**config.mk**
```make
export PLATFORM = ihp-sg13g2
export DESIGN_NAME = issue_unit
export DESIGN_NICKNAME = d
export VERILOG_FILES = /design/src/rtl/iu_pkg.sv /design/src/rtl/rr_arbiter.sv /design/src/rtl/issue_unit.sv
export SDC_FILE = /design/constraint.sdc
export NUM_CORES = 1
export LEC_CHECK = 0
export CAP_MARGIN = 5
export CORE_ASPECT_RATIO = 1.4
export CORE_UTILIZATION = 35
export CTS_CLUSTER_DIAMETER = 150
export DETAILED_ROUTE_END_ITERATION = 7
export DONT_BUFFER_PORTS = 1
export GPL_TIMING_DRIVEN = 0
export SLEW_MARGIN = 20
export SYNTH_ARGS = -nofsm -noshare
export SYNTH_HDL_FRONTEND = slang
export SYNTH_SLANG_ARGS = --single-unit
```
**constraint.sdc**
```tcl
create_clock -name clk -period 3.8 [get_ports clk]
set_input_delay 0.19 -clock clk [delete_from_list [all_inputs] [get_ports clk]]
set_output_delay 0.19 -clock clk [all_outputs]
set_load 0.01 [all_outputs]
```
**src/rtl/iu_pkg.sv**
```systemverilog
// Shared definitions for the warp issue unit: default sizes and small
// index helpers used by the arbiters and the pointer registers.
package iu_pkg;

  localparam int NUM_WARPS_DEF    = 8;
  localparam int LOGNUM_WARPS_DEF = $clog2(NUM_WARPS_DEF);

  // Position of the set bit in a one-hot vector (0 when the vector is empty).
  function automatic int onehot2idx(input logic [31:0] v);
    int idx;
    idx = 0;
    for (int i = 0; i < 32; i++) begin
      if (v[i]) idx = i;
    end
    return idx;
  endfunction

  // Round-robin successor: ptr+1, wrapping from n-1 back to 0.
  function automatic int rr_next(input int ptr, input int n);
    return (ptr + 1 >= n) ? 0 : ptr + 1;
  endfunction

endpackage

```
**src/rtl/rr_arbiter.sv**
```systemverilog
// Combinational round-robin picker: grants the first requester found when
// scanning upward from ptr (inclusive), wrapping at N-1 -> 0.
module rr_arbiter
  import iu_pkg::*;
#(
  parameter int N = NUM_WARPS_DEF,
  parameter int W = $clog2(N)
) (
  input  logic [N-1:0] req,
  input  logic [W-1:0] ptr,
  output logic [N-1:0] gnt,
  output logic [W-1:0] idx,
  output logic         any
);

  logic found;

  // Scan requesters starting at ptr and keep only the first hit.
  always_comb begin
    // NOTE: every output of a combinational block gets a default first, so no path leaves it unassigned and no latch is inferred.
    gnt   = '0;
    found = 1'b0;
    for (int i = 0; i < N; i++) begin
      if (!found && req[(int'(ptr) + i) % N]) begin
        gnt[(int'(ptr) + i) % N] = 1'b1;
        found                    = 1'b1;
      end
    end
  end

  assign any = found;
  assign idx = W'(onehot2idx(32'(gnt)));

endmodule

```
**src/rtl/issue_unit.sv**
```systemverilog
// Per-SM warp issue scheduler. Each cycle it grants at most one warp to
// retire (exit) and at most one warp to issue, both round-robin, honouring
// Operand Collector backpressure and blocking warps with an unresolved branch.
// Optional build macro: ISSUE_GTO_EN selects greedy-then-oldest issue policy
// (re-grant the last issued warp while it stays eligible).
module issue_unit
  import iu_pkg::*;
#(
  parameter int NUM_WARPS    = NUM_WARPS_DEF,
  parameter int LOGNUM_WARPS = $clog2(NUM_WARPS)
) (
  input  logic                    clk,
  input  logic                    rst,
  input  logic [NUM_WARPS-1:0]    req_IB_IU,
  input  logic [NUM_WARPS-1:0]    branch_IB_IU,
  input  logic [NUM_WARPS-1:0]    exit_req_IB_IU,
  input  logic                    OC_full_OC_IU,
  input  logic                    BrResolved_Valid_SIMT_IU,
  input  logic [LOGNUM_WARPS-1:0] BrResolved_WarpID_SIMT_IU,
  output logic [NUM_WARPS-1:0]    grt_IU_IB,
  output logic [NUM_WARPS-1:0]    exit_grt_IU_IB,
  output logic [NUM_WARPS-1:0]    br_pending_IU
);

  logic [LOGNUM_WARPS-1:0] issue_ptr;
  logic [LOGNUM_WARPS-1:0] exit_ptr;
`ifdef ISSUE_GTO_EN
  logic [LOGNUM_WARPS-1:0] last_warp;
`endif

  logic [NUM_WARPS-1:0]    exit_gnt;
  logic [LOGNUM_WARPS-1:0] exit_idx;
  logic                    exit_any;

  logic [NUM_WARPS-1:0]    issue_req;
  logic [NUM_WARPS-1:0]    rr_gnt;
  logic [LOGNUM_WARPS-1:0] rr_idx;
  logic                    rr_any;

  logic [NUM_WARPS-1:0]    issue_gnt;
  logic [LOGNUM_WARPS-1:0] issue_idx;
  logic                    issue_any;

  logic [NUM_WARPS-1:0]    br_next;

  rr_arbiter #(.N(NUM_WARPS), .W(LOGNUM_WARPS)) u_exit_arb (
    .req (exit_req_IB_IU),
    .ptr (exit_ptr),
    .gnt (exit_gnt),
    .idx (exit_idx),
    .any (exit_any)
  );

  // No grants leave the unit while reset is held.
  assign exit_grt_IU_IB = rst ? exit_gnt : '0;

  // A warp retiring this cycle, or waiting on a branch, cannot issue; a full
  // Operand Collector blocks issue entirely.
  assign issue_req = OC_full_OC_IU ? '0
                                   : (req_IB_IU & ~br_pending_IU & ~exit_grt_IU_IB);

  rr_arbiter #(.N(NUM_WARPS), .W(LOGNUM_WARPS)) u_issue_arb (
    .req (issue_req),
    .ptr (issue_ptr),
    .gnt (rr_gnt),
    .idx (rr_idx),
    .any (rr_any)
  );

  // Final issue choice: round-robin, optionally overridden by the greedy warp.
  always_comb begin
    issue_gnt = rr_gnt;
    issue_idx = rr_idx;
    issue_any = rr_any;
`ifdef ISSUE_GTO_EN
    if (issue_req[last_warp]) begin
      issue_gnt            = '0;
      issue_gnt[last_warp] = 1'b1;
      issue_idx            = last_warp;
      issue_any            = 1'b1;
    end
`endif
  end

  assign grt_IU_IB = rst ? issue_gnt : '0;

  // Next branch-block mask: resolve and exit clear, a new branch grant sets
  // (applied last so a same-warp set/clear collision keeps the block).
  always_comb begin
    br_next = br_pending_IU;
    if (BrResolved_Valid_SIMT_IU) br_next[BrResolved_WarpID_SIMT_IU] = 1'b0;
    br_next = br_next & ~exit_grt_IU_IB;
    br_next = br_next | (grt_IU_IB & branch_IB_IU);
  end

  // Pointer and mask registers with synchronous active-low reset.
  always_ff @(posedge clk) begin
    // NOTE: sequential state uses non-blocking assignments so every register samples pre-edge values.
    if (!rst) begin
      issue_ptr     <= '0;
      exit_ptr      <= '0;
      br_pending_IU <= '0;
`ifdef ISSUE_GTO_EN
      last_warp     <= '0;
`endif
    end else begin
      if (exit_any) exit_ptr <= LOGNUM_WARPS'(rr_next(int'(exit_idx), NUM_WARPS));
      if (issue_any) begin
        issue_ptr <= LOGNUM_WARPS'(rr_next(int'(issue_idx), NUM_WARPS));
`ifdef ISSUE_GTO_EN
        last_warp <= issue_idx;
`endif
      end
      br_pending_IU <= br_next;
    end
  end

endmodule

```
==> impl_metrics.toml, run 1 <==
[critical_path]
cp-start-kind = "register"
worst-endpoint-arrival_ns = 3.47
crit_type = "register to primary output"
r2r_end = "issue_ptr[0]"
reg2reg_from = "exit_ptr[1]"
end_kind = "primary output"
worstPathMaxFanout = 8
reg2reg_slack_ns = 0.20
worst-endpoint-required_ns = 3.61
worstRegToRegCells = 27

[timing]
final-hold-violation-count = 0
max_fanout_violation_count = 0
clock_skew_ns = 0.00172
final-setup-viol-count = 0
layout_worst_path_cycle_share_pct = 96.2
post-route-worst-setup-slack_ns = 0.145
post-route-min-period_ns = 3.66
slew_headroom_pct = 85.6
final-max-slew-violation-count = 0
hold_ws_ns = 0.174
timing_worst_slew_pin_value_ns = 0.360
tns_ns = 0
max_freq_mhz = 274

[yosys]
syn_area_um2 = 6350
syn_area_per_cell_um2 = 11.4
synth_seq_cells = 14
yosys_warnings = 1
synth.largest_area_cell = "dfrbpq_1"
yosysSeqAreaShare_pct = 10.8
largest_family_of_logic_cells_by_synthesized_area = "simple AND/OR/NAND/NOR gates"
yosys_most_used_dff = "dfrbpq_1"
yosys.cell_types.count = 39
synth_area_leaders = "dfrbpq_1, nor2_1, mux4_1"
synthMuxAreaShare_pct = 12.3
top_cell_type_s_share_of_synthesized_area_pct = 10.8
basic_gate_share_of_the_synthesized_area_counting_and_or_nand_and_nor_cells_pct = 44.4
synth-compound-area-share_pct = 22.1
synth_cells = 557
xor_xnor_cell_area_share_of_the_yosys_netlist_pct = 0.457

[placed_design]
place.port_buffers = 0
place.detailed.hpwl_um = 17500
gpl_congestion = 0.601
preCtsSetupSlack_ns = -0.301

[detailed_routing]
detail-route-antenna-nets = 0
routedWlPerCell_um = 33.1
route.detailed.drc = 0
starting_drc_count_in_detailed_routing = 515
drt_first_pass_iters = 5
routed_wl_um = 20900
via_count = 4888
avgViaCountPerCell = 7.76

[power_and_ir_drop]
worst_ir_drop_vdd_v = 0.00390
leakage_nw = 679
pwr_density_cell_nw_per_um2 = 293

[global_routing]
gr-total-overflow = 0
grt_antenna_before_repair = 0
grt_util_all_layers_pct = 9.39
grt_pass1_wl_um = 30900
via_count_of_the_first_global_routing_pass = 4292
grt_start_max_net_pins = 9

[die]
boundaryPins = 55
die_x_um = 149
placementRows = 41
die_y_um = 194
starting_density_of_the_core_pct = 36.2
core_um2 = 17600
die-area_um2 = 28900
tapcell.inserted = 0

[clock_tree]
cts-buffers-inserted = 3
h-tree-depth = 1
cts_num_sinks = 14
clockBufferDepth = 2
cts_tree = "built"
cts-root-buf = "buf_8"
clk_pin_slew_worst_paths_ns = 0.03
worstSkewPairLatency_ns = 0.13

[min_path]
hold_start = "branch_IB_IU[5]"
worst_hold_path.num_cells = 2
hold_class = "input pin to register"
hold_path_end = "br_pending_IU[5]"

[final_layout]
final_common_cell = "buf_1"
filler_cell_count = 1181
diodes = 0
layout_common_cells = "buf_1, nor2_1, o21ai_1, nand2_1"
number_of_nets_in_the_layout = 663
layout-drive-gt1-share_pct = 8.41
area_delta_synth_final_pct = 10.3
area.sequential_um2 = 686
multi_input_area_um2 = 5070

[run_status]
result_of_the_run = "complete, no violations"

[flow_run]
maxCapViolations = 0
[layout make-up]
| type | instances | share of cell area (%) |
|---|---|---|
| timing repair buffer | 57 | 6.48 |
| inverter | 22 | 1.71 |
| sequential | 14 | 9.79 |
| buffer | 53 | 7.17 |
| clock buffer | 3 | 1.01 |
| multi-input combinational | 467 | 72.4 |
| tie | 14 | 1.45 |
[layer usage]
layer	global-route usage (%)	wire length, um
Metal5	0	52
Metal4	2.89	3590
Metal3	11.1	6990
Metal2	25.3	10200
[cells by family (layout without fill, tap and decap cells)]
group                  Yosys count  after routing
AO/OA/AOI/OAI                  130            130
XOR/XNOR                         2              2
buffers and inverters           75            135
flip-flops                      14             14
multiplexers                    32             32
other                            1             14
AND/OR/NAND/NOR                303            303
[state kept, by name, summed over array words and instances (netlist names)]
name and cells:
br_pending_IU 8, exit_ptr 3, issue_ptr 3
[synthesized netlist by cell type, drive strengths merged, types with 9 or more instances]
library cell	count
nor4	18
nor3	27
nor2b	17
inv	22
a21o	9
mux2	22
mux4	10
nand4	13
nand3	13
nand3b	10
a221oi	25
or2	13
nand2	34
and2	31
dfrbpq	14
a22oi	27
nand2b	25
and3	14
o21ai	37
buf	53
a21oi	32
nor2	72
[where the power goes]
group / switching, mW / internal, mW
Combinational: 0.980 / 0.689
Sequential: 0.0249 / 0.265
Clock: 0.0358 / 0.0583
[worst max-delay path by stage]
stage | start | to | slack, ns
global placement | exit_ptr[1] | issue_ptr[0] | 0.13
floorplan | exit_ptr[1] | issue_ptr[0] | 0.88
detailed placement | exit_ptr[1] | grt_IU_IB[1] | -0.30
CTS | exit_ptr[1] | grt_IU_IB[1] | 0.04
finish | exit_ptr[1] | grt_IU_IB[1] | 0.14
global route | exit_ptr[1] | grt_IU_IB[1] | -0.007
[critical path, stage by stage, from the launching register on]
cell and delay, ns:
dfrbpq_1 0.18, buf_8 0.09, buf_16 0.07, buf_4 0.12, buf_4 0.12, buf_4 0.12, mux4_1 0.17, or2_1 0.15
nor4_2 0.17, buf_4 0.16, and3_1 0.13, a221oi_1 0.07, buf_2 0.12, a21o_1 0.12, buf_4 0.09, a221oi_1 0.16
buf_2 0.15, a22oi_1 0.14, a22oi_1 0.12, buf_2 0.12, and3_2 0.15, buf_4 0.10, buf_4 0.11, a221oi_1 0.08
o21ai_1 0.18, and2_2 0.17
[metrics by stage]
stage,cells,area (um2),total power [mW],utilization [%]
finish,630,7010,2.05,39.9
global route,630,7010,2.18,39.9
CTS,613,6820,1.96,38.9
detailed placement,603,6690,1.84,38.1
global placement,570,6450,1.76,36.7
floorplan,570,6450,1.43,-
[what timing repair did]
action,in CTS,in global routing
cloned,0,0
gates resized for setup,5,12
endpoints found under the setup margin,19,18
hold buffers,0,0
hold endpoints to repair,0,0
setup buffers,7,17
pin swaps,6,8
(Power assumes the default switching activity.)
==> run 2, diff against run 1 <==
--- a/config.mk
+++ b/config.mk
@@ -6,8 +6,8 @@
 export NUM_CORES = 1
 export LEC_CHECK = 0
 export CAP_MARGIN = 5
-export CORE_ASPECT_RATIO = 1.4
-export CORE_UTILIZATION = 35
+export CORE_ASPECT_RATIO = 0.75
+export CORE_UTILIZATION = 40
 export CTS_CLUSTER_DIAMETER = 150
 export DETAILED_ROUTE_END_ITERATION = 7
 export DONT_BUFFER_PORTS = 1
==> impl_metrics.toml, run 2 (synthesized netlist as in run 1, its figures left out) <==
[detailed_routing]
routed_wl_um = 20200
starting_drc_count_in_detailed_routing = 642
drt_first_pass_iters = 5
via_count = 4821
route.detailed.drc = 0
routedWlPerCell_um = 31.4
metal3WireLength_um = 10400
route.layer.metal2.wl_um = 7800
detail-route-antenna-nets = 0
avgViaCountPerCell = 7.50
metal4RoutedLength_um = 1690

[critical_path]
setup.worst_path.start = "exit_ptr[1]"
r2r_end = "issue_ptr[0]"
cp-start-kind = "register"
critical_path_cell_sequence = "buf_8 > buf_16 > buf_4 > buf_4 > buf_4 > mux4_1 > or2_1 > nor4_2 > buf_4 > and3_1 > a221oi_1 > a21o_1 > buf_4 > a221oi_1 > buf_2 > buf_1 > mux2_1 > mux2_2 > and3_2 > buf_4 > buf_2 > a221oi_1 > o21ai_1 > and2_2"
worstPathMaxFanout = 8
crit_path_top_delay_cell = "nor4_2"
worst_path_largest_cell_delay_ns = 0.23
critPathMostFrequentCell = "buf_4"
critical_path_buf_inv_count = 11
worst-endpoint-required_ns = 3.61
worstRegToRegCells = 24
reg2reg_slack_ns = 0.19
crit_type = "register to primary output"
reg2reg_from = "exit_ptr[2]"
end_kind = "primary output"
cpLargestDelayFamily = "buffers and inverters"
worst-endpoint-arrival_ns = 3.47

[timing]
final-hold-violation-count = 0
post-route-min-period_ns = 3.66
tns_ns = 0
timing_worst_slew_pin_value_ns = 0.334
clock_skew_ns = 0.000340
slew_headroom_pct = 86.7
layout_worst_path_cycle_share_pct = 96.2
hold_ws_ns = 0.181
final-max-slew-violation-count = 0
max_freq_mhz = 274
final-setup-viol-count = 0
max_fanout_violation_count = 0

[clock_tree]
clockBufferDepth = 2
cts-root-buf = "buf_8"
holdBufCountCts = 0
worstSkewPairLatency_ns = 0.13
h-tree-depth = 1
cts_tree = "built"
clk_pin_slew_worst_paths_ns = 0.03
cts_num_sinks = 14
cts-buffers-inserted = 3

[final_layout]
final_common_cell = "buf_1"
stdcell_count = 643
layout_common_cells = "buf_1, nor2_1, o21ai_1, nand2_1, and2_1"
layout-drive-gt1-share_pct = 8.86
largest_register_ffs = 8
layout_top_registers = "br_pending_IU (8), exit_ptr (3), issue_ptr (3)"
area_delta_synth_final_pct = 12.1
diodes = 0
largest_register = "br_pending_IU"
finalInstanceArea_um2 = 7120
number_of_nets_in_the_layout = 676

[global_routing]
grt_antenna_before_repair = 0
grt_start_max_net_pins = 9
via_count_of_the_first_global_routing_pass = 4538
grt_pass1_wl_um = 30700
grt_util_all_layers_pct = 9.93
gr-total-overflow = 0

[die]
core_um2 = 15300
die_y_um = 144
die-area_um2 = 26000
die_x_um = 181
tapcell.inserted = 0
boundaryPins = 55
starting_density_of_the_core_pct = 41.4
placementRows = 28

[power_and_ir_drop]
pwr_density_cell_nw_per_um2 = 295
worst_ir_drop_vdd_v = 0.00259
leakage_nw = 540

[placed_design]
place.port_buffers = 0
place.detailed.hpwl_um = 16500
dpl.cell_count = 603
gpl_congestion = 0.619
placed_area_um2 = 6690

[min_path]
hold_start = "branch_IB_IU[6]"
hold_path_end = "br_pending_IU[6]"
hold_class = "input pin to register"
worst_hold_path.num_cells = 2

[flow_run]
maxCapViolations = 0

[run_status]
result_of_the_run = "complete, no violations"
run 2: cell count changes in the layout (fill, tap and decap cells not counted):
| cell | previous run | this run |
|---|---|---|
| nor2b_1 | 17 | 16 |
| buf_1 | 78 | 90 |
| a21oi_1 | 30 | 29 |
| mux2_1 | 20 | 19 |
| mux2_2 | 2 | 3 |
| buf_2 | 21 | 20 |
| a21oi_2 | 2 | 3 |
| buf_4 | 9 | 11 |
| nor2b_2 | 0 | 1 |
run 2: report_power, final:
part	internal, mW	switching [mW]
sequential	0.265	0.0242
combinational	0.712	1.00
clock	0.0583	0.0348
run 2: what timing repair did:
action	in CTS	in global routing
setup endpoints to repair	19	19
gates resized for setup	5	16
pin swaps	7	10
setup buffers	9	28
run 2: worst reg2reg max path: cells and delay by family, from the launching register on:
family | cells | stage delay, ns
AOI/OAI and AO/OA | 5 | 0.71
buffers and inverters | 11 | 1.39
DFF | 1 | 0.22
muxes | 3 | 0.53
and+or+nand+nor | 5 | 0.62
run 2: per-layer routing:
| metal | up-vias | part of all wire, % | global-route usage, % |
|---|---|---|---|
| Metal2 | 2199 | 39 | 20.8 |
| Metal1 | 2196 | - | - |
| Metal5 | - | 1.6 | 0.0667 |
| Metal3 | 379 | 51 | 18.6 |
| Metal4 | 47 | 8.4 | 0.429 |
run 2: stage by stage:
stage          total power, mW  setup WS, ns  utilization [%]
5_1_grt                   2.22       -0.0116             46.4
3_3_place_gp              1.76         0.165             42.0
6_report                  2.10         0.144             46.4
3_5_place_dp              1.83        -0.323             43.6
2_1_floorplan             1.43         0.879                -
4_1_cts                   1.95        0.0423             44.6
run 2: area by class of cell:
type                       instances  area [um2]
timing repair buffer              70         544
buffer                            53         519
multi-input combinational        467        5080
tie                               14         102
fill                             984        8220
sequential                        14         686
inverter                          22         120
clock buffer                       3        70.8
run 2: worst max path at each step:
stage	end	slack, ns	cells after the start
after floorplan	issue_ptr[0]	0.88	18
after global placement	issue_ptr[0]	0.17	19
after detailed placement	grt_IU_IB[1]	-0.32	24
after CTS	grt_IU_IB[1]	0.04	24
after global routing	grt_IU_IB[1]	-0.01	23
final	grt_IU_IB[1]	0.14	24
==> run 3, diff against run 2 <==
--- a/config.mk
+++ b/config.mk
@@ -15,4 +15,5 @@
 export SLEW_MARGIN = 20
 export SYNTH_ARGS = -nofsm -noshare
 export SYNTH_HDL_FRONTEND = slang
+export SYNTH_HIERARCHICAL = 1
 export SYNTH_SLANG_ARGS = --single-unit
==> impl_metrics.toml, run 3 <==
[run_status]
result_of_the_run = "complete, no violations"

[die]
core_um2 = 15100
die_y_um = 142
die_x_um = 178
placementRows = 28
tapcell.inserted = 0
die-area_um2 = 25300
boundaryPins = 55
starting_density_of_the_core_pct = 40.7

[critical_path]
cp-start-kind = "register"
worst-endpoint-required_ns = 3.80
crit_path_top_delay_cell = "mux2_2"
critical_path_buf_inv_count = 7
worst-endpoint-arrival_ns = 3.71
reg2reg_from = "exit_ptr[1]"
worst_path_largest_cell_delay_ns = 0.24
end_kind = "register"
setup.worst_path.start = "exit_ptr[1]"
cpLargestDelayFamily = "simple AND/OR/NAND/NOR gates"
crit_type = "register to register"
worstPathMaxFanout = 8

[global_routing]
via_count_of_the_first_global_routing_pass = 4280
grt_start_max_net_pins = 9
grt_antenna_before_repair = 0
gr-total-overflow = 0
grt_pass1_wl_um = 29100
grt_util_all_layers_pct = 10.0

[yosys]
yosys_most_used_dff = "dfrbpq_1"
synth.top_cells.by_count = "o21ai_1, nand2_1, nor2_1, inv_1"
yosysSeqAreaShare_pct = 11.2
synth_area_leaders = "dfrbpq_1, o21ai_1, mux2_1"
syn_area_per_cell_um2 = 12.0
yosys_warnings = 5
synth.largest_area_cell = "dfrbpq_1"
yosys.cell_types.count = 40
post-synth-top-count-cell = "o21ai_1"
syn_area_um2 = 6140
top_cell_type_s_share_of_synthesized_area_pct = 11.2
synth_seq_cells = 14
synth_cells = 511

[final_layout]
layout_top_registers = "br_pending_IU (8), exit_ptr (3), issue_ptr (3)"
stdcell_count = 607
final_common_cell = "buf_1"
largest_register_ffs = 8
largest_register = "br_pending_IU"
area_delta_synth_final_pct = 16.4
finalInstanceArea_um2 = 7150
layout-drive-gt1-share_pct = 19.3
number_of_nets_in_the_layout = 640
diodes = 0
layout_common_cells = "buf_1, o21ai_1, nand2_1, nor2_1, inv_1"

[timing]
layout_worst_path_cycle_share_pct = 97.6
slew_headroom_pct = 85.5
clock_skew_ns = 0.00264
final-hold-violation-count = 0
final-setup-viol-count = 0
post-route-min-period_ns = 3.71
max_fanout_violation_count = 0
tns_ns = 0
timing_worst_slew_pin_value_ns = 0.363
max_freq_mhz = 270
final-max-slew-violation-count = 0

[placed_design]
gpl_congestion = 0.618
dpl.cell_count = 555
place.port_buffers = 0
place.detailed.hpwl_um = 15000
placed_area_um2 = 6460

[clock_tree]
worstSkewPairLatency_ns = 0.13
cts_num_sinks = 14
clk_pin_slew_worst_paths_ns = 0.04
holdBufCountCts = 0
cts-buffers-inserted = 3
h-tree-depth = 1
clockBufferDepth = 2
cts-root-buf = "buf_8"
cts_tree = "built"

[detailed_routing]
metal4RoutedLength_um = 1570
drt_first_pass_iters = 5
starting_drc_count_in_detailed_routing = 659
via_count = 4425
route.layer.metal2.wl_um = 7500
metal3WireLength_um = 9620
route.detailed.drc = 0
routed_wl_um = 19200
avgViaCountPerCell = 7.29
routedWlPerCell_um = 31.6
detail-route-antenna-nets = 0

[power_and_ir_drop]
pwr_density_cell_nw_per_um2 = 260
worst_ir_drop_vdd_v = 0.00465
leakage_nw = 531

[min_path]
hold_class = "input pin to register"
hold_start = "branch_IB_IU[5]"

[flow_run]
maxCapViolations = 0
==> run 3: changes by cell type in the layout (fill, tap and decap cells not counted), sizes merged, moves of 11 or more <==
cell	before	now
o21ai	37	56
a221oi	25	8
buf	126	115
nand2b	25	12
nor2	72	41
nand2	34	62
==> run 3: logic make-up (layout without fill, tap and decap cells) <==
group / Yosys count / after routing / synth area share [%]
flops: 14 / 14 / 11.2
compound gates: 120 / 120 / 19.8
mux: 40 / 40 / 15.2
other cells: 1 / 14 / 0.118
buf+inv: 61 / 144 / 10.6
xor+xnor: 4 / 4 / 0.946
simple gates: 271 / 271 / 42.2
==> run 3: timing repair <==
item	CTS	global route
resized for setup	16	34
setup buffers	28	21
pin swaps	11	15
setup endpoints to repair	19	19
==> run 3: worst paths after layout <==
path | end | slack, ns | cells past startpoint
setup / recovery | issue_ptr[2] | 0.09 | 26
hold / removal | br_pending_IU[5] | 0.15 | 2
setup reg to reg | issue_ptr[2] | 0.09 | 26
hold reg to reg | exit_ptr[1] | 0.36 | 2
==> run 3: worst register-to-register path, delay by kind of cell, from the launching register on <==
| family | cells | stage delay (ns) |
|---|---|---|
| compound gates | 6 | 0.71 |
| xor+xnor | 1 | 0.10 |
| buf+inv | 7 | 0.77 |
| flops | 1 | 0.20 |
| mux | 3 | 0.63 |
| simple gates | 9 | 1.16 |
==> run 3: final cells by class <==
cell class                 count  area (um2)
timing repair buffer          80         737
fill                         951        7940
clock buffer                   3        70.8
inverter                      29         160
tie                           14         102
sequential                    14         689
buffer                        32         499
multi-input combinational    435        4890
==> run 3: where the power goes <==
| part | switching, mW | internal, mW |
|---|---|---|
| registers | 0.0414 | 0.261 |
| clock network | 0.0422 | 0.0585 |
| logic | 0.801 | 0.655 |
| total | 0.885 | 0.974 |
==> run 3: stage by stage <==
step	setup slack (ns)	total power, mW	util, %	hold WS, ns
after floorplan	0.798	1.23	-	0.279
after global placement	-0.112	1.49	41.3	0.286
after detailed placement	-0.661	1.54	42.8	0.287
after CTS	0.0158	1.75	45.4	0.143
after global routing	-0.0438	1.96	47.4	0.142
final	0.0928	1.86	47.4	0.150
==> run 3: routing by layer <==
metal / vias to the layer above / share of wire, % / GRT usage [%]
Metal5: - / 2.6 / 0.579
Metal4: 36 / 8.2 / 0.873
Metal3: 329 / 50 / 18.3
Metal2: 2030 / 39 / 20.6
Metal1: 2030 / - / -
